==> src/rtl/lcd_refresh_sched_pkg.sv <==
// Shared types and geometry constants for the LCD refresh scheduler.
package lcd_sched_pkg;

  typedef enum logic [1:0] {
    IDLE    = 2'd0,
    WAIT    = 2'd1,
    START   = 2'd2,
    REFRESH = 2'd3
  } state_e;

  // 128x64 panel split across two controllers, 8 pages of 64 columns each.
  localparam int LCD_PAGES = 8;
  localparam int LCD_COLS  = 64;
  localparam int LCD_CHIPS = 2;
  localparam int FB_DEPTH  = 1024;

endpackage

==> src/rtl/lcd_refresh_sched_tick_gen.sv <==
// Free-running 0..PERIOD-1 counter with a registered one-cycle pulse on wrap.
module lcd_tick_gen #(
  parameter int PERIOD = 833333
) (
  input  logic clk,
  input  logic rst,
  output logic tick_o
);

  localparam int CW = $clog2(PERIOD);

  logic [CW-1:0] cnt_q, cnt_d;
  logic          wrap;
  logic          tick_q;

  assign wrap  = (cnt_q == CW'(PERIOD - 1));
  assign cnt_d = wrap ? '0 : cnt_q + CW'(1);

  always_ff @(posedge clk or posedge rst) begin
    if (rst) begin
      cnt_q  <= '0;
      tick_q <= 1'b0;
    end else begin
      cnt_q  <= cnt_d;
      tick_q <= wrap;
    end
  end

  assign tick_o = tick_q;

endmodule

==> src/rtl/lcd_refresh_sched.sv <==
// Refresh scheduler and frame-buffer port arbiter between renderer writes and LCD driver reads.
//   state   | meaning
//   IDLE    | renderer owns RAM, waiting for frame tick
//   WAIT    | tick arrived while renderer busy, refresh deferred
//   START   | start_o held high for START_HI clocks
//   REFRESH | driver owns RAM for REFRESH_CYCLES clocks
module lcd_refresh_sched
  import lcd_sched_pkg::*;
#(
  parameter int FRAME_CYCLES   = 833333,
  parameter int START_HI       = 2,
  parameter int REFRESH_CYCLES = 40000,
  parameter int ADDR_W         = $clog2(FB_DEPTH),
  parameter int DATA_W         = 8
) (
  input  logic              clk,
  input  logic              rst,
  input  logic              render_busy_i,
  input  logic              wr_req_i,
  input  logic [ADDR_W-1:0] wr_addr_i,
  input  logic [DATA_W-1:0] wr_data_i,
  output logic              wr_gnt_o,
  input  logic [ADDR_W-1:0] drv_addr_i,
  output logic [DATA_W-1:0] drv_data_o,
  output logic              start_o,
  output logic [ADDR_W-1:0] mem_addr_o,
  output logic              mem_we_o,
  output logic [DATA_W-1:0] mem_wdata_o,
  input  logic [DATA_W-1:0] mem_rdata_i,
  output logic              refreshing_o,
  output logic              frame_late_o,
  output logic [7:0]        frame_cnt_o
);

  localparam int PH_MAX = (REFRESH_CYCLES > START_HI) ? REFRESH_CYCLES : START_HI;
  localparam int PH_W   = $clog2(PH_MAX + 1);

  state_e            state_q, state_d;
  logic [PH_W-1:0]   phase_q, phase_d;
  logic              late_q, late_d;
  logic [7:0]        cnt_q, cnt_d;
  logic              start_q;
  logic              rd_prev_q;
  logic [DATA_W-1:0] drv_data_q;
  logic              tick;
  logic              gnt;

  lcd_tick_gen #(.PERIOD(FRAME_CYCLES)) u_tick (
    .clk    (clk),
    .rst    (rst),
    .tick_o (tick)
  );

  // Phase counter counts down to a terminal count of zero in START and REFRESH.
  always_comb begin
    state_d = state_q;
    phase_d = phase_q;
    late_d  = late_q;
    cnt_d   = cnt_q;
    case (state_q)
      IDLE: begin
        if (tick) begin
          if (render_busy_i) begin
            state_d = WAIT;
            late_d  = 1'b1;
          end else begin
            state_d = START;
            phase_d = PH_W'(START_HI - 1);
          end
        end
      end
      WAIT: begin
        if (!render_busy_i) begin
          state_d = START;
          phase_d = PH_W'(START_HI - 1);
        end
      end
      START: begin
        if (phase_q == '0) begin
          state_d = REFRESH;
          phase_d = PH_W'(REFRESH_CYCLES - 1);
        end else begin
          phase_d = phase_q - PH_W'(1);
        end
      end
      REFRESH: begin
        if (phase_q == '0) begin
          state_d = IDLE;
          cnt_d   = cnt_q + 8'd1;
        end else begin
          phase_d = phase_q - PH_W'(1);
        end
      end
      default: state_d = IDLE;
    endcase
  end

  always_ff @(posedge clk or posedge rst) begin
    if (rst) begin
      state_q    <= IDLE;
      phase_q    <= '0;
      late_q     <= 1'b0;
      cnt_q      <= '0;
      start_q    <= 1'b0;
      rd_prev_q  <= 1'b0;
      drv_data_q <= '0;
    end else begin
      state_q   <= state_d;
      phase_q   <= phase_d;
      late_q    <= late_d;
      cnt_q     <= cnt_d;
      start_q   <= (state_d == START);
      rd_prev_q <= !mem_we_o;
      if (rd_prev_q) drv_data_q <= mem_rdata_i;
    end
  end

  // Port outputs are forced quiet while reset is asserted.
  always_comb begin
    gnt         = wr_req_i && (state_q != REFRESH) && !rst;
    mem_we_o    = gnt;
    mem_addr_o  = '0;
    mem_wdata_o = '0;
    if (gnt) begin
      mem_addr_o  = wr_addr_i;
      mem_wdata_o = wr_data_i;
    end else if (!rst) begin
      mem_addr_o  = drv_addr_i;
    end
  end

  assign wr_gnt_o     = gnt;
  assign drv_data_o   = drv_data_q;
  assign start_o      = start_q;
  assign refreshing_o = (state_q == REFRESH);
  assign frame_late_o = late_q;
  assign frame_cnt_o  = cnt_q;

endmodule

==> config.mk <==
export PLATFORM = ihp-sg13g2
export DESIGN_NAME = lcd_refresh_sched
export DESIGN_NICKNAME = d
export VERILOG_FILES = /design/src/rtl/lcd_refresh_sched_pkg.sv /design/src/rtl/lcd_refresh_sched_tick_gen.sv /design/src/rtl/lcd_refresh_sched.sv
export SDC_FILE = /design/constraint.sdc
export NUM_CORES = 1
export LEC_CHECK = 0
export BUFFER_PORTS_ARGS = -buffer_cell sg13g2_buf_4
export CELL_PAD_IN_SITES_DETAIL_PLACEMENT = 0
export CELL_PAD_IN_SITES_GLOBAL_PLACEMENT = 1
export CORE_MARGIN = 18
export CORE_UTILIZATION = 44
export CTS_BUF_LIST = sg13g2_buf_4
export CTS_CLUSTER_SIZE = 7
export DETAILED_ROUTE_END_ITERATION = 10
export PLACE_DENSITY_LB_ADDON = 0.1
export SETUP_SLACK_MARGIN = 0.5
export SLEW_MARGIN = 25
export SYNTH_ARGS = -nofsm -noshare
export SYNTH_HDL_FRONTEND = slang
export SYNTH_HIERARCHICAL = 1
export SYNTH_SLANG_ARGS = --single-unit
==> constraint.sdc <==
create_clock -name clk -period 1.9 [get_ports clk]
set_input_delay 0.19 -clock clk [delete_from_list [all_inputs] [get_ports clk]]
set_output_delay 0.19 -clock clk [all_outputs]
set_load 0.005 [all_outputs]
== After elaboration in Yosys (flattened, before gate mapping) ==
Index checks and enable logic that the tools add are counted.

* Add/sub/neg operators: 3
* Equality and inequality tests: 8
* Muxes and demuxes: 15
* Reductions and logical operators: 9

{| class="wikitable"
|+ Operators with widths
! operator !! count
|-
| $mux W16 || 4
|-
| $pmux W16 S4 || 1
|-
| $add A20 B1 Y20 const B || 1
|-
| $eq A20 B20 Y1 const B || 1
|-
| $mux W10 || 2
|-
| $mux W20 || 1
|-
| $logic_not A16 Y1 || 1
|-
| $sub A16 B1 Y16 const B || 1
|-
| $mux W2 || 5
|-
| $add A8 B1 Y8 const B || 1
|-
| $mux W8 || 1
|-
| $pmux W2 S4 || 1
|-
| $eq A2 B2 Y1 const B || 3
|-
| $ne A2 B2 Y1 const B || 2
|-
| $reduce_and A2 Y1 || 2
|-
| $reduce_and A3 Y1 || 1
|-
| $eq A2 B1 Y1 const B || 1
|-
| $logic_and A1 B1 Y1 || 2
|-
| $logic_not A1 Y1 || 2
|-
| $logic_not A2 Y1 || 1
|-
| $ne A2 B1 Y1 const B || 1
|}

* Flip-flop bits (word level): 58
* Bits of input ports: 40
* Output and inout port bits: 39
* Word-level logic and storage cells: 44

== Logic depth before layout (Yosys ltp) ==
Gate-level depths: netlist (run 1).

* Word-level depth: 4
* Depth in mapped cells: 7
* Gate-level depth less buffers: 5

== By module ==
Netlist (run 1), hierarchy kept.

{| class="wikitable"
|+ Modules (own cells, without submodules)
! module !! times used !! cells each !! area each (um^2) !! sequential area each (um^2)
|-
| lcd_refresh_sched || 1 || 207 || 3472.3 || 1812.6
|-
| lcd_tick_gen || 1 || 101 || 1861.6 || 1028.8
|}

== Worst setup path before layout (run 1) ==
Ideal clock, no wire load.

* Path kind: input port to output port
* Start point: input port rst
* End point: output port mem_addr_o[0]
* Data arrival time: 1.294 ns
* Required time: 1.710 ns
* Slack: 0.416 ns
* Cell stages on the path: 5
* Buffers on the path: 1
* Path through: inv_1 and3_1 buf_1 a22oi_1 inv_1

* Word-level cells in the longest chain between the ends: 3
* Elaborated cells between the ends (all ways): 4
* Those cells by class: mux: 2; reduce/logical: 2

{| class="wikitable"
|+ RTL lines
! item !! RTL line !! source
|-
| start, declared || lcd_refresh_sched.sv:17 || <nowiki>input logic rst,</nowiki>
|-
| $logic_not A1 Y1 (no line) || - ||
|-
| $logic_and A1 B1 Y1 || lcd_refresh_sched.sv:120 || <nowiki>gnt = wr_req_i && (state_q != REFRESH) && !rst;</nowiki>
|-
| $mux W10 (*) || lcd_refresh_sched.sv:124 || <nowiki>if (gnt) begin</nowiki>
|-
| end, declared || lcd_refresh_sched.sv:26 || <nowiki>output logic [ADDR_W-1:0] mem_addr_o,</nowiki>
|}

Every way passes the cells marked *; elsewhere a longest branch is shown, timed or not.

== Worst setup path in the final report (run 1) ==
* Start point: register state_q[1]
* End point: output port mem_wdata_o[6]

* Word-level cells in the longest chain between the ends: 4

{| class="wikitable"
|+ RTL lines
! item !! RTL line !! source
|-
| start, declared || lcd_refresh_sched.sv:38 || <nowiki>state_e state_q, state_d;</nowiki>
|-
| start signal, assigned || lcd_refresh_sched.sv:108 || <nowiki>state_q <= state_d;</nowiki>
|-
| $ne A2 B2 Y1 || lcd_refresh_sched.sv:120 ||
|-
| $logic_and A1 B1 Y1 (2 in a row) || lcd_refresh_sched.sv:120 ||
|-
| $mux W8 || lcd_refresh_sched.sv:124 ||
|-
| end, declared || lcd_refresh_sched.sv:28 || <nowiki>output logic [DATA_W-1:0] mem_wdata_o,</nowiki>
|}

No other way between the ends.

==> summary.md, run 1 <==
| Metric | Value |
|---|---|
| Relative area change from synthesis to final layout | `30.65%` |
| Tap cell count | `0` |
| Global router's overall resource usage | `7.146%` |
| Inserted Clock Buffers | `17` |
| CP max stage cell | `dfrbpq_2` |
| Cell type with the highest occurrence count on the critical path | `buf_4` |
| Worst slew margin relative to its limit | `87.65%` |
| CTS tree | `built` |
| Routability Congestion | `0.5892` |
| Result of the run | `complete, but fails checks` |
| Endpoints failing setup | `0` |
| I/O Buffers | `78` |
| Vertical extent of the die | `146.1 µm` |
| Horiz. Die Dim | `146.1 µm` |
| Routed via count | `2574` |
| Critical path required time | `1.71 ns` |
| Commonest cells in the synthesized netlist | `dfrbpq_1 (58), inv_1 (27), o21ai_1 (22)` |
| Final Slew Violations | `0` |
| CTS sink cnt | `58` |
| Wire length of the first global-routing pass | `17.19 mm` |
| Wirelength per Cell | `25.25 µm` |
| Vias in the first global route | `2649` |
| Number of distinct library cell variants in the gate-level netlist after synthesis | `30` |
| Number of design-rule violations left by the first detailed-router iteration | `117` |
| Kind of end point of the critical path | `output port` |
| Arrival time reported for the critical path endpoint | `1.11 ns` |
| Initial core utilization | `46.05%` |
| Failing checks | `fanout limit` |
| Post-synth design cell area | `5334 µm²` |
| Detailed placement HPWL | `8.199 mm` |
| IO Pins | `79` |
| Slew @ Worst Pin | `0.3097 ns` |
| Kind of path behind the tightest hold check | `in -> reg` |
| Syn avg cell area | `17.32 µm²` |
| Diode count | `0` |
| Final core occ | `60.17%` |
| Setup repair after global routing missed its margin | `no` |
| Area of the die | `21350 µm²` |
| Fraction of synthesized cell area in xor and xnor cells | `7.075%` |
| Number of warnings issued by yosys | `4` |
| Simple-gate share of the synthesized area | `23.20%` |
| DRT Wirelength | `10.83 mm` |
| Grt total ovfl | `0` |
| Post-route fraction of the period consumed by the critical path | `68.67%` |
| Clock transition at path regs | `0.04 ns` |
| Largest family of logic cells by synthesized area | `simple AND/OR/NAND/NOR gates` |
| Drt pass-1 iters | `4` |
| Max Freq | `766.4 MHz` |
| #FFs+latches synth | `58` |
| Final hold violation count | `0` |
| Cell type with the largest total area after synthesis | `dfrbpq_1` |
| Share of synthesized area occupied by flip-flops and latches | `53.27%` |
| Number of remaining DRC errors | `0` |
| Syn Nets | `348` |
| Type of origin of the critical path | `register` |
| Longest individual stage delay on the worst path | `0.20 ns` |
| Top area cells in the synthesized netlist | `dfrbpq_1 (53%), xnor2_1 (5.4%), o21ai_1 (3.7%)` |
| Areal power density over the cells | `489.5 nW/µm²` |
| Chain of cells forming the critical path | `nand2_2 -> and3_2 -> buf_8 -> buf_4 -> and2_1 -> buf_4` |
| Max_cap viols | `0` |
| Max-fanout violation count | `1` |
| Post-layout minimum cycle time | `1.305 ns` |
| Portion of netlist area occupied by mux cells | `2.721%` |
| Number of rows created at floorplan | `28` |
| Leading register cell type out of synthesis | `dfrbpq_1` |
| Wire length the detailed router placed on Metal2 | `5.685 mm` |
| Max FO, Critical Path | `6` |
| Clock latency on the worst-skew pair | `0.27 ns` |
| Routed wire length on Metal4 | `111 µm` |
| Total negative slack for setup checks | `0 ns` |
| Leakage component of the power | `338.4 nW` |
| Area of the core region | `11580 µm²` |
| Buffer depth of the longest clock path | `2` |
| Fraction of the mapped netlist area in compound gates | `9.381%` |
| Initial antenna violation count | `0` |
| Htree depth | `4` |
| Cell with the most instances after synthesis | `dfrbpq_1` |
| Yosys top cell area share | `53.27%` |
| Fraction of final layout cells sized beyond drive strength 1 | `27.51%` |
| Largest clock skew in the final design | `0.007536 ns` |
| Clock tree root driver cell | `buf_4` |
| Number of instances in the synthesized netlist | `308` |
| Hold-fix buffer count after cts | `0` |
| Pin count of the biggest net entering global routing | `17` |
| Final layout net count | `465` |
| Post-route antenna net violation count | `0` |
| Vias per std cell | `6.000` |
| Startpoint-to-endpoint class of the critical path | `reg -> out` |
| Routed length on Metal3 | `5.034 mm` |
| Worst VDD drop | `0.004595 V` |
## metrics by stage
stage | total power (W) | cells | setup WS (ns) | instance area, µm² | hold slack [ns]
final | 0.003412 | 429 | 0.5952 | 6969 | 0.09965
after global routing | 0.003584 | 429 | 0.4899 | 6969 | 0.07429
after CTS | 0.003388 | 421 | 0.5009 | 6858 | 0.08702
after detailed placement | 0.002727 | 394 | 0.4911 | 6521 | 0.2775
after global placement | 0.002719 | 394 | 0.5541 | 6521 | 0.2738
after floorplan | 0.002460 | 308 | 0.7096 | 5336 | 0.2679
## routing by layer
metal	track usage, %	up-vias	part of all wire (%)
Metal5	0	-	0
Metal3	11.76	31	46
Metal1	-	1363	-
Metal2	17.51	1180	52
Metal4	0	0	1.0
## logic make-up after synthesis
logic type             Yosys count
AO/OA/AOI/OAI                   50
AND/OR/NAND/NOR                128
buffers and inverters           38
multiplexers                     8
flip-flops                      58
XOR/XNOR                        26
## where the power goes
group | total, W | internal (W) | switching [W]
logic | 0.000735 | 0.000357 | 0.000378
registers | 0.00204 | 0.00192 | 0.000127
clock network | 0.000634 | 0.000334 | 0.000300
total | 0.00341 | 0.00261 | 0.000804
## registers in the layout, indices dropped and copies added (netlist names)
register,cells
rd_prev_q,1
frame_late_o,1
frame_cnt_o,8
drv_data_o,8
phase_q,16
state_q,2
start_o,1
u_tick/tick_o,1
u_tick/cnt_q,20
## path summary, 6_finish.rpt
kind | start | endpoint | slack, ns | cells past startpoint
max in group asynchronous | rst | drv_data_o[5]$_DFFE_PP0P_ | 1.07 | 5
min in group asynchronous | rst | u_tick/cnt_q[14]$_DFF_PP0_ | 0.27 | 2
hold / removal | render_busy_i | state_q[0]$_DFF_PP0_ | 0.1 | 3
setup reg to reg | phase_q[1]$_DFFE_PP0P_ | state_q[0]$_DFF_PP0_ | 0.62 | 6
setup / recovery | state_q[1]$_DFF_PP0_ | mem_wdata_o[6] | 0.60 | 6
hold reg to reg | frame_cnt_o[7]$_DFFE_PP0P_ | frame_cnt_o[7]$_DFFE_PP0P_ | 0.28 | 1
## layout make-up
| cell class | instances | area [µm²] |
|---|---|---|
| multi-input cells | 212 | 2299 |
| repair buffers | 109 | 1397 |
| clock buffers | 17 | 246.8 |
| inverters | 27 | 148.8 |
| flip-flops and latches | 58 | 2845 |
| fillers | 600 | 4614 |
| clock inverters | 6 | 32.66 |
## cells in the final DEF, fill, tap and decap left out
cell type | Yosys | final
inv_2 | 0 | 1
nor4_2 | 1 | 3
or3_2 | 1 | 1
nand4_1 | 9 | 9
nor4_1 | 10 | 8
inv_1 | 27 | 32
mux2_1 | 8 | 8
and4_1 | 7 | 7
a21oi_1 | 11 | 10
nand2_2 | 0 | 1
or3_1 | 1 | 1
a21o_1 | 3 | 3
buf_2 | 3 | 5
o21ai_1 | 22 | 22
and2_1 | 12 | 12
dfrbpq_2 | 0 | 2
xnor2_1 | 20 | 20
a22oi_1 | 11 | 11
nor2_1 | 21 | 21
buf_4 | 0 | 97
a21oi_2 | 1 | 2
nor3_2 | 1 | 2
or2_1 | 3 | 3
or4_2 | 2 | 2
buf_8 | 0 | 1
nand3_1 | 18 | 18
nand2_1 | 18 | 17
or4_1 | 3 | 3
nand2b_1 | 9 | 9
xor2_1 | 6 | 6
dfrbpq_1 | 58 | 56
and3_1 | 4 | 3
a221oi_1 | 2 | 2
and3_2 | 0 | 1
nor3_1 | 8 | 7
buf_1 | 8 | 23
## critical path: cells and delay by family, from the launching register on
family,cells,cell delay (ns)
buffers and inverters,3,0.29
and+or+nand+nor,3,0.36
DFF,1,0.20
## timing repair
action,CTS,global route
pin swaps,2,3
setup buffers,4,8
gates resized for setup,8,8
setup endpoints to repair,18,23
Power figures use the tool's default switching activity.
==> inputs of run 2 (changes only) <==
==> constraint.sdc (replaced) <==
create_clock -name clk -period 1.25 [get_ports clk]
set_input_delay 0.125 -clock clk [delete_from_list [all_inputs] [get_ports clk]]
set_output_delay 0.125 -clock clk [all_outputs]
set_load 0.005 [all_outputs]
==> summary.md, run 2 (synthesized netlist as in run 1, its figures left out) <==
| Metric | Value |
|---|---|
| Max-fanout violation count | `1 (unchanged)` |
| Global router's overall resource usage | `7.727% (was 7.146%)` |
| Worst setup path endpoint | `mem_addr_o[9] (was mem_wdata_o[6])` |
| Most common cell after layout, fill and taps aside | `buf_4 (unchanged)` |
| Flip-flop count of the largest register, all copies and words added | `20 (unchanged)` |
| Failing checks | `fanout limit (unchanged)` |
| Initial antenna violation count | `0 (unchanged)` |
| Proportion of power drawn by the clock network | `18.0% (was 18.6%)` |
| I/O Buffers | `78 (unchanged)` |
| Number of remaining DRC errors | `0 (unchanged)` |
| Post-route antenna net violation count | `0 (unchanged)` |
| Leakage component of the power | `287.9 nW (was 338.4 nW)` |
| Worst setup path startpoint | `state_q[0]$_DFF_PP0_ (was state_q[1]$_DFF_PP0_)` |
| Max Freq | `845.4 MHz` |
| Worst R2R End | `phase_q[3]$_DFFE_PP0P_ (was state_q[0]$_DFF_PP0_)` |
| Vias in the first global route | `2915 (was 2649)` |
| R2r startpoint | `phase_q[3]$_DFFE_PP0P_ (was phase_q[1]$_DFFE_PP0P_)` |
| Worst slew margin relative to its limit | `90.45% (was 87.65%)` |
| Cell Count Post-Placement | `411 (was 394)` |
| Internal reg-to-reg setup slack | `0.09 ns (was 0.62 ns)` |
| Number of rows created at floorplan | `28 (unchanged)` |
| Drt pass-1 iters | `4 (unchanged)` |
| Diode count | `0 (unchanged)` |
| Setup slack after layout | `0.06718 ns (was 0.5952 ns)` |
| FF-to-FF path depth | `7 (was 6)` |
| Kind of path behind the tightest hold check | `in -> reg (unchanged)` |
| Max FO, Critical Path | `8 (was 6)` |
| Wirelength per Cell | `23.86 µm (was 25.25 µm)` |
| Final Slew Violations | `0 (unchanged)` |
| Buffer depth of the longest clock path | `2 (unchanged)` |
| Number of design-rule violations left by the first detailed-router iteration | `134 (was 117)` |
| Critical path required time | `1.12 ns (was 1.71 ns)` |
| Area of the die | `21350 µm² (unchanged)` |
| Final hold violation count | `0 (unchanged)` |
| Fraction of final layout cells sized beyond drive strength 1 | `44.06% (was 27.51%)` |
| Slew @ Worst Pin | `0.2394 ns (was 0.3097 ns)` |
| Relative area change from synthesis to final layout | `50.95% (was 30.65%)` |
| Final Non-Filler Cells | `497 (was 429)` |
| DRT Wirelength | `11.86 mm (was 10.83 mm)` |
| Vias per std cell | `5.704 (was 6.000)` |
| Startpoint-to-endpoint class of the critical path | `reg -> out (unchanged)` |
| Worst hold path cell count | `2 (was 3)` |
| Max_cap viols | `0 (unchanged)` |
| Vertical extent of the die | `146.1 µm (unchanged)` |
| Sequential fraction of design power | `55.8% (was 59.9%)` |
| Cell-internal power | `0.004209 W (was 0.002607 W)` |
| Tap cell count | `0 (unchanged)` |
| Most frequent cells in the layout | `buf_4 (81), buf_1 (59), inv_1 (38) (was buf_4 (97), dfrbpq_1 (56), inv_1 (32))` |
| Routability Congestion | `0.5853 (was 0.5892)` |
| Kind of end point of the critical path | `output port (unchanged)` |
| Grt total ovfl | `0 (unchanged)` |
| Areal power density over the cells | `692.4 nW/µm² (was 489.5 nW/µm²)` |
| Wire length of the first global-routing pass | `18.59 mm (was 17.19 mm)` |
| Clock tree root driver cell | `buf_4 (unchanged)` |
| Logic gate share of total power | `26.2% (was 21.6%)` |
| Area of the core region | `11580 µm² (unchanged)` |
| Initial core utilization | `46.05% (unchanged)` |
| NetSw | `0.001366 W (was 0.0008044 W)` |
| Routed via count | `2835 (was 2574)` |
| Post-layout minimum cycle time | `1.183 ns` |
| Inserted Clock Buffers | `17 (unchanged)` |
| Setup repair after global routing missed its margin | `yes (was no)` |
| Horiz. Die Dim | `146.1 µm (unchanged)` |
| Power after layout | `0.005575 W (was 0.003412 W)` |
| Clock transition at path regs | `0.04 ns (about the same)` |
| Hold Worst Slack | `0.03942 ns (was 0.09965 ns)` |
| Pin count of the biggest net entering global routing | `17 (unchanged)` |
| CTS sink cnt | `58 (unchanged)` |
| Arrival time reported for the critical path endpoint | `1.06 ns (was 1.11 ns)` |
| Largest clock skew in the final design | `0.01058 ns (was 0.007536 ns)` |
| Switching share of power | `24.50% (was 23.58%)` |
| Type of origin of the critical path | `register (unchanged)` |
| Clock latency on the worst-skew pair | `0.28 ns (was 0.27 ns)` |
| Final layout net count | `524 (was 465)` |
| Largest regs | `u_tick/cnt_q: 20 flops, phase_q: 16 flops (unchanged)` |
| Placement Setup Slack | `0.02513 ns (was 0.4911 ns)` |
| Detailed placement HPWL | `8.585 mm (was 8.199 mm)` |
| Result of the run | `complete, but fails checks (unchanged)` |
| IO Pins | `79 (unchanged)` |
| Htree depth | `4 (unchanged)` |
| CTS tree | `built (unchanged)` |
| Register with the most flip-flops | `u_tick/cnt_q (unchanged)` |
| Worst VDD drop | `0.007479 V (was 0.004595 V)` |
| Post-route fraction of the period consumed by the critical path | `94.63%` |
| Endpoints failing setup | `0 (unchanged)` |
run 2: changes by cell type in the layout (fill, tap and decap cells not counted), moves of 7 or more:
cell / previous run / this run
dfrbpq_1: 56 / 22
buf_8: 1 / 23
nor4_1: 8 / 1
a21oi_1: 10 / 2
buf_2: 5 / 19
buf_1: 23 / 59
a21oi_2: 2 / 10
buf_4: 97 / 81
dfrbpq_2: 2 / 36
nor2_1: 21 / 7
nor4_2: 3 / 10
nor2_2: 0 / 14
run 2: how the worst min path moves through the flow:
stage	slack (ns)	end	from
global placement	0.28	frame_cnt_o[7]$_DFFE_PP0P_	frame_cnt_o[7]$_DFFE_PP0P_
floorplan	0.23	state_q[0]$_DFF_PP0_	render_busy_i
detailed placement	0.28	frame_cnt_o[7]$_DFFE_PP0P_	frame_cnt_o[7]$_DFFE_PP0P_
CTS	0.02	drv_data_o[5]$_DFFE_PP0P_	mem_rdata_i[5]
global route	0.003	drv_data_o[3]$_DFFE_PP0P_	mem_rdata_i[3]
finish	0.04	drv_data_o[3]$_DFFE_PP0P_	mem_rdata_i[3]
run 2: repair_timing:
item,CTS,global route
gates resized for setup,62,32
setup buffers,36,15
pin swaps,41,24
endpoints found under the hold margin,0,3
hold buffers,0,3
endpoints found under the setup margin,73,81
run 2: layout make-up:
type | instances | area [µm²]
Multi-Input combinational cell | 212 | 2527
Timing Repair Buffer | 168 | 2121
Clock inverter | 15 | 81.65
Inverter | 27 | 168.7
Sequential cell | 58 | 2907
Clock buffer | 17 | 246.8
Fill cell | 546 | 3531
run 2: power by group through the flow:
stage	registers, W	logic (W)	clock network [W]
2_1_floorplan	0.00309	0.000721	0
3_3_place_gp	0.00311	0.00116	0
3_5_place_dp	0.00311	0.00118	0
4_1_cts	0.00310	0.00135	0.00103
5_1_grt	0.00313	0.00161	0.00112
6_report	0.00311	0.00146	0.00101
run 2: per-layer routing:
metal / up-vias / track usage [%] / wire (µm)
Metal2: 1301 / 19.50 / 6326
Metal5: - / 0 / 0
Metal4: 0 / 0 / 225
Metal3: 49 / 12.28 / 5307
Metal1: 1485 / - / -
run 2: metrics by stage:
stage,utilization (%),setup TNS (ns),area (µm²)
floorplan,-,0,5592
global route,69.52,-0.1701,8052
detailed placement,59.09,0,6844
CTS,66.73,0,7729
finish,69.52,0,8052
global placement,59.09,0,6844
run 2: worst max-delay path, cell delays in order (launching register included):
cell and delay, ns:
dfrbpq_2 0.20, nand2_2 0.09, and3_2 0.16, buf_8 0.10
a22oi_1 0.09, inv_1 0.07, buf_8 0.08
==> inputs of run 3 (changes only) <==
--- a/config.mk
+++ b/config.mk
@@ -8,7 +8,7 @@
 export BUFFER_PORTS_ARGS = -buffer_cell sg13g2_buf_4
 export CELL_PAD_IN_SITES_DETAIL_PLACEMENT = 0
 export CELL_PAD_IN_SITES_GLOBAL_PLACEMENT = 1
-export CORE_MARGIN = 18
+export CORE_MARGIN = 25
 export CORE_UTILIZATION = 44
 export CTS_BUF_LIST = sg13g2_buf_4
 export CTS_CLUSTER_SIZE = 7
==> constraint.sdc (replaced) <==
create_clock -name clk -period 1.25 [get_ports clk]
set_input_delay 0.0625 -clock clk [delete_from_list [all_inputs] [get_ports clk]]
set_output_delay 0.0625 -clock clk [all_outputs]
set_load 0.005 [all_outputs]
==> summary.md, run 3 (synthesized netlist as in run 1, its figures left out) <==
| Metric | Value |
|---|---|
| Htree depth | `4 (unchanged)` |
| Post-route fraction of the period consumed by the critical path | `94.03% (was 94.63%)` |
| Vias per std cell | `5.573 (was 5.704)` |
| Worst setup path startpoint | `phase_q[3]$_DFFE_PP0P_ (was state_q[0]$_DFF_PP0_)` |
| Multi-input logic area | `2520 µm² (was 2527 µm²)` |
| Post-route design area | `8178 µm² (was 8052 µm²)` |
| Wire length the detailed router placed on Metal2 | `6.784 mm (was 6.326 mm)` |
| Arrival time reported for the critical path endpoint | `1.33 ns (was 1.06 ns)` |
| Kind of end point of the critical path | `register (was output port)` |
| Largest regs | `u_tick/cnt_q: 20 flops, phase_q: 16 flops (unchanged)` |
| Routed wire length on Metal4 | `237 µm (was 225 µm)` |
| Most frequent cells in the layout | `buf_4 (85), buf_1 (54), inv_1 (36) (was buf_4 (81), buf_1 (59), inv_1 (38))` |
| Critical path required time | `1.41 ns (was 1.12 ns)` |
| Fraction of final layout cells sized beyond drive strength 1 | `42.54% (was 44.06%)` |
| Routed via count | `2803 (was 2835)` |
| Grt total ovfl | `0 (unchanged)` |
| Tap cell count | `0 (unchanged)` |
| Highest metal layer with signal wires | `Metal4 (unchanged)` |
| Pin count of the biggest net entering global routing | `17 (unchanged)` |
| Setup slack after layout | `0.07458 ns (was 0.06718 ns)` |
| Max-fanout violation count | `1 (unchanged)` |
| Buffer depth of the longest clock path | `2 (unchanged)` |
| IO Pins | `79 (unchanged)` |
| Slew @ Worst Pin | `0.2317 ns (was 0.2394 ns)` |
| Area of the die | `25630 µm² (was 21350 µm²)` |
| Internal reg-to-reg setup slack | `0.07 ns (was 0.09 ns)` |
| Post-route antenna net violation count | `0 (unchanged)` |
| Initial antenna violation count | `0 (unchanged)` |
| Post-layout minimum cycle time | `1.175 ns (was 1.183 ns)` |
| Clock tree root driver cell | `buf_4 (unchanged)` |
| Area taken by flip-flops and latches | `2885 µm² (was 2907 µm²)` |
| I/O Buffers | `78 (unchanged)` |
| Wire length of the first global-routing pass | `19.88 mm (was 18.59 mm)` |
| Fillers | `542 (was 546)` |
| R2r startpoint | `phase_q[3]$_DFFE_PP0P_ (unchanged)` |
| Setup repair after global routing missed its margin | `yes (unchanged)` |
| Routability Congestion | `0.5818 (was 0.5853)` |
| Final layout net count | `532 (was 524)` |
| Vertical extent of the die | `160.1 µm (was 146.1 µm)` |
| Final Slew Violations | `0 (unchanged)` |
| Placement Setup Slack | `0.02643 ns (was 0.02513 ns)` |
| Clock latency on the worst-skew pair | `0.28 ns (about the same)` |
| Area of the core region | `11580 µm² (unchanged)` |
| Largest clock skew in the final design | `0.01003 ns (was 0.01058 ns)` |
| Vias in the first global route | `2954 (was 2915)` |
| Routed length on Metal3 | `5.840 mm (was 5.307 mm)` |
| Number of design-rule violations left by the first detailed-router iteration | `168 (was 134)` |
| FF-to-FF path depth | `7 (unchanged)` |
| Wirelength per Cell | `25.57 µm (was 23.86 µm)` |
| Endpoints failing setup | `0 (unchanged)` |
| Worst hold start | `render_busy_i (was mem_rdata_i[3])` |
| Global router's overall resource usage | `6.900% (was 7.727%)` |
| Post-place instance area | `6824 µm² (was 6844 µm²)` |
| Worst hold path cell count | `4 (was 2)` |
| Most common cell after layout, fill and taps aside | `buf_4 (unchanged)` |
| CTS tree | `built (unchanged)` |
| Diode count | `0 (unchanged)` |
| Max_cap viols | `0 (unchanged)` |
| Startpoint-to-endpoint class of the critical path | `reg -> reg (was reg -> out)` |
| Inserted Clock Buffers | `17 (unchanged)` |
| Relative area change from synthesis to final layout | `53.30% (was 50.95%)` |
| Worst slew margin relative to its limit | `90.76% (was 90.45%)` |
| Detailed placement HPWL | `9.125 mm (was 8.585 mm)` |
| Max Freq | `850.8 MHz (was 845.4 MHz)` |
| Number of rows created at floorplan | `28 (unchanged)` |
| Clock transition at path regs | `0.04 ns (about the same)` |
| Register with the most flip-flops | `u_tick/cnt_q (unchanged)` |
| Failing checks | `fanout limit (unchanged)` |
| Max FO, Critical Path | `5 (was 8)` |
| Final hold violation count | `0 (unchanged)` |
| Result of the run | `complete, but fails checks (unchanged)` |
| Type of origin of the critical path | `register (unchanged)` |
| Worst Hold End | `start_o$_DFF_PP0_ (was drv_data_o[3]$_DFFE_PP0P_)` |
| Areal power density over the cells | `690.4 nW/µm² (was 692.4 nW/µm²)` |
| Drt pass-1 iters | `4 (unchanged)` |
| Flip-flop count of the largest register, all copies and words added | `20 (unchanged)` |
| Leakage component of the power | `283.1 nW (was 287.9 nW)` |
| Worst R2R End | `phase_q[5]$_DFFE_PP0P_ (was phase_q[3]$_DFFE_PP0P_)` |
| Horiz. Die Dim | `160.1 µm (was 146.1 µm)` |
| Worst VDD drop | `0.008824 V (was 0.007479 V)` |
| CTS sink cnt | `58 (unchanged)` |
| Final core occ | `70.60% (was 69.52%)` |
| Initial core utilization | `46.05% (unchanged)` |
| Kind of path behind the tightest hold check | `in -> reg (unchanged)` |
| Number of remaining DRC errors | `0 (unchanged)` |
| DRT Wirelength | `12.86 mm (was 11.86 mm)` |
run 3: area by class of cell:
cell class,count,area share [%]
flip-flops and latches,58,35.28
inverters,27,2.019
clock buffers,17,3.018
clock inverters,13,0.8653
repair buffers,176,28.00
multi-input cells,212,30.82
run 3: worst max-delay path by stage:
stage	end	slack, ns	cells past startpoint
3_5_place_dp	phase_q[3]$_DFFE_PP0P_	0.03	7
5_1_grt	mem_addr_o[0]	-0.01	7
3_3_place_gp	frame_cnt_o[1]$_DFFE_PP0P_	0.10	6
4_1_cts	mem_addr_o[7]	0.08	7
2_1_floorplan	phase_q[3]$_DFFE_PP0P_	0.12	5
6_report	phase_q[5]$_DFFE_PP0P_	0.07	7
run 3: metrics by stage:
stage	TNS (ns)	hold WS [ns]	cells	power (W)
after floorplan	0	0.1654	308	0.003798
after global placement	0	0.2503	410	0.004258
after detailed placement	0	0.2561	410	0.004284
after CTS	0	0.03148	490	0.005535
after global routing	-0.04663	0.01856	503	0.005946
final	0	0.03968	503	0.005646
run 3: report_power, final:
group | switching (W) | internal, W
clock network | 0.000500 | 0.000525
logic | 0.000724 | 0.000777
registers | 0.000186 | 0.00293
total | 0.00141 | 0.00423
run 3: layer usage:
metal   vias to the layer above  GRT usage, %
Metal5                        -             0
Metal4                        0       0.08724
Metal3                       48         11.12
Metal2                     1251         17.05
Metal1                     1504             -
run 3: critical path, cell delays in order, from the launching register on:
cell	delay [ns]
dfrbpq_2	0.20
nor4_2	0.19
buf_2	0.12
nand4_1	0.12
o21ai_1	0.14
buf_2	0.14
buf_1	0.08
o21ai_1	0.05
run 3: repair_timing:
action / 4_1_cts / 5_1_grt
hold buffers: 10 / 0
endpoints found under the hold margin: 12 / 0
pin swaps: 39 / 31
setup endpoints to repair: 69 / 72
setup buffers: 40 / 13
resized for setup: 58 / 33
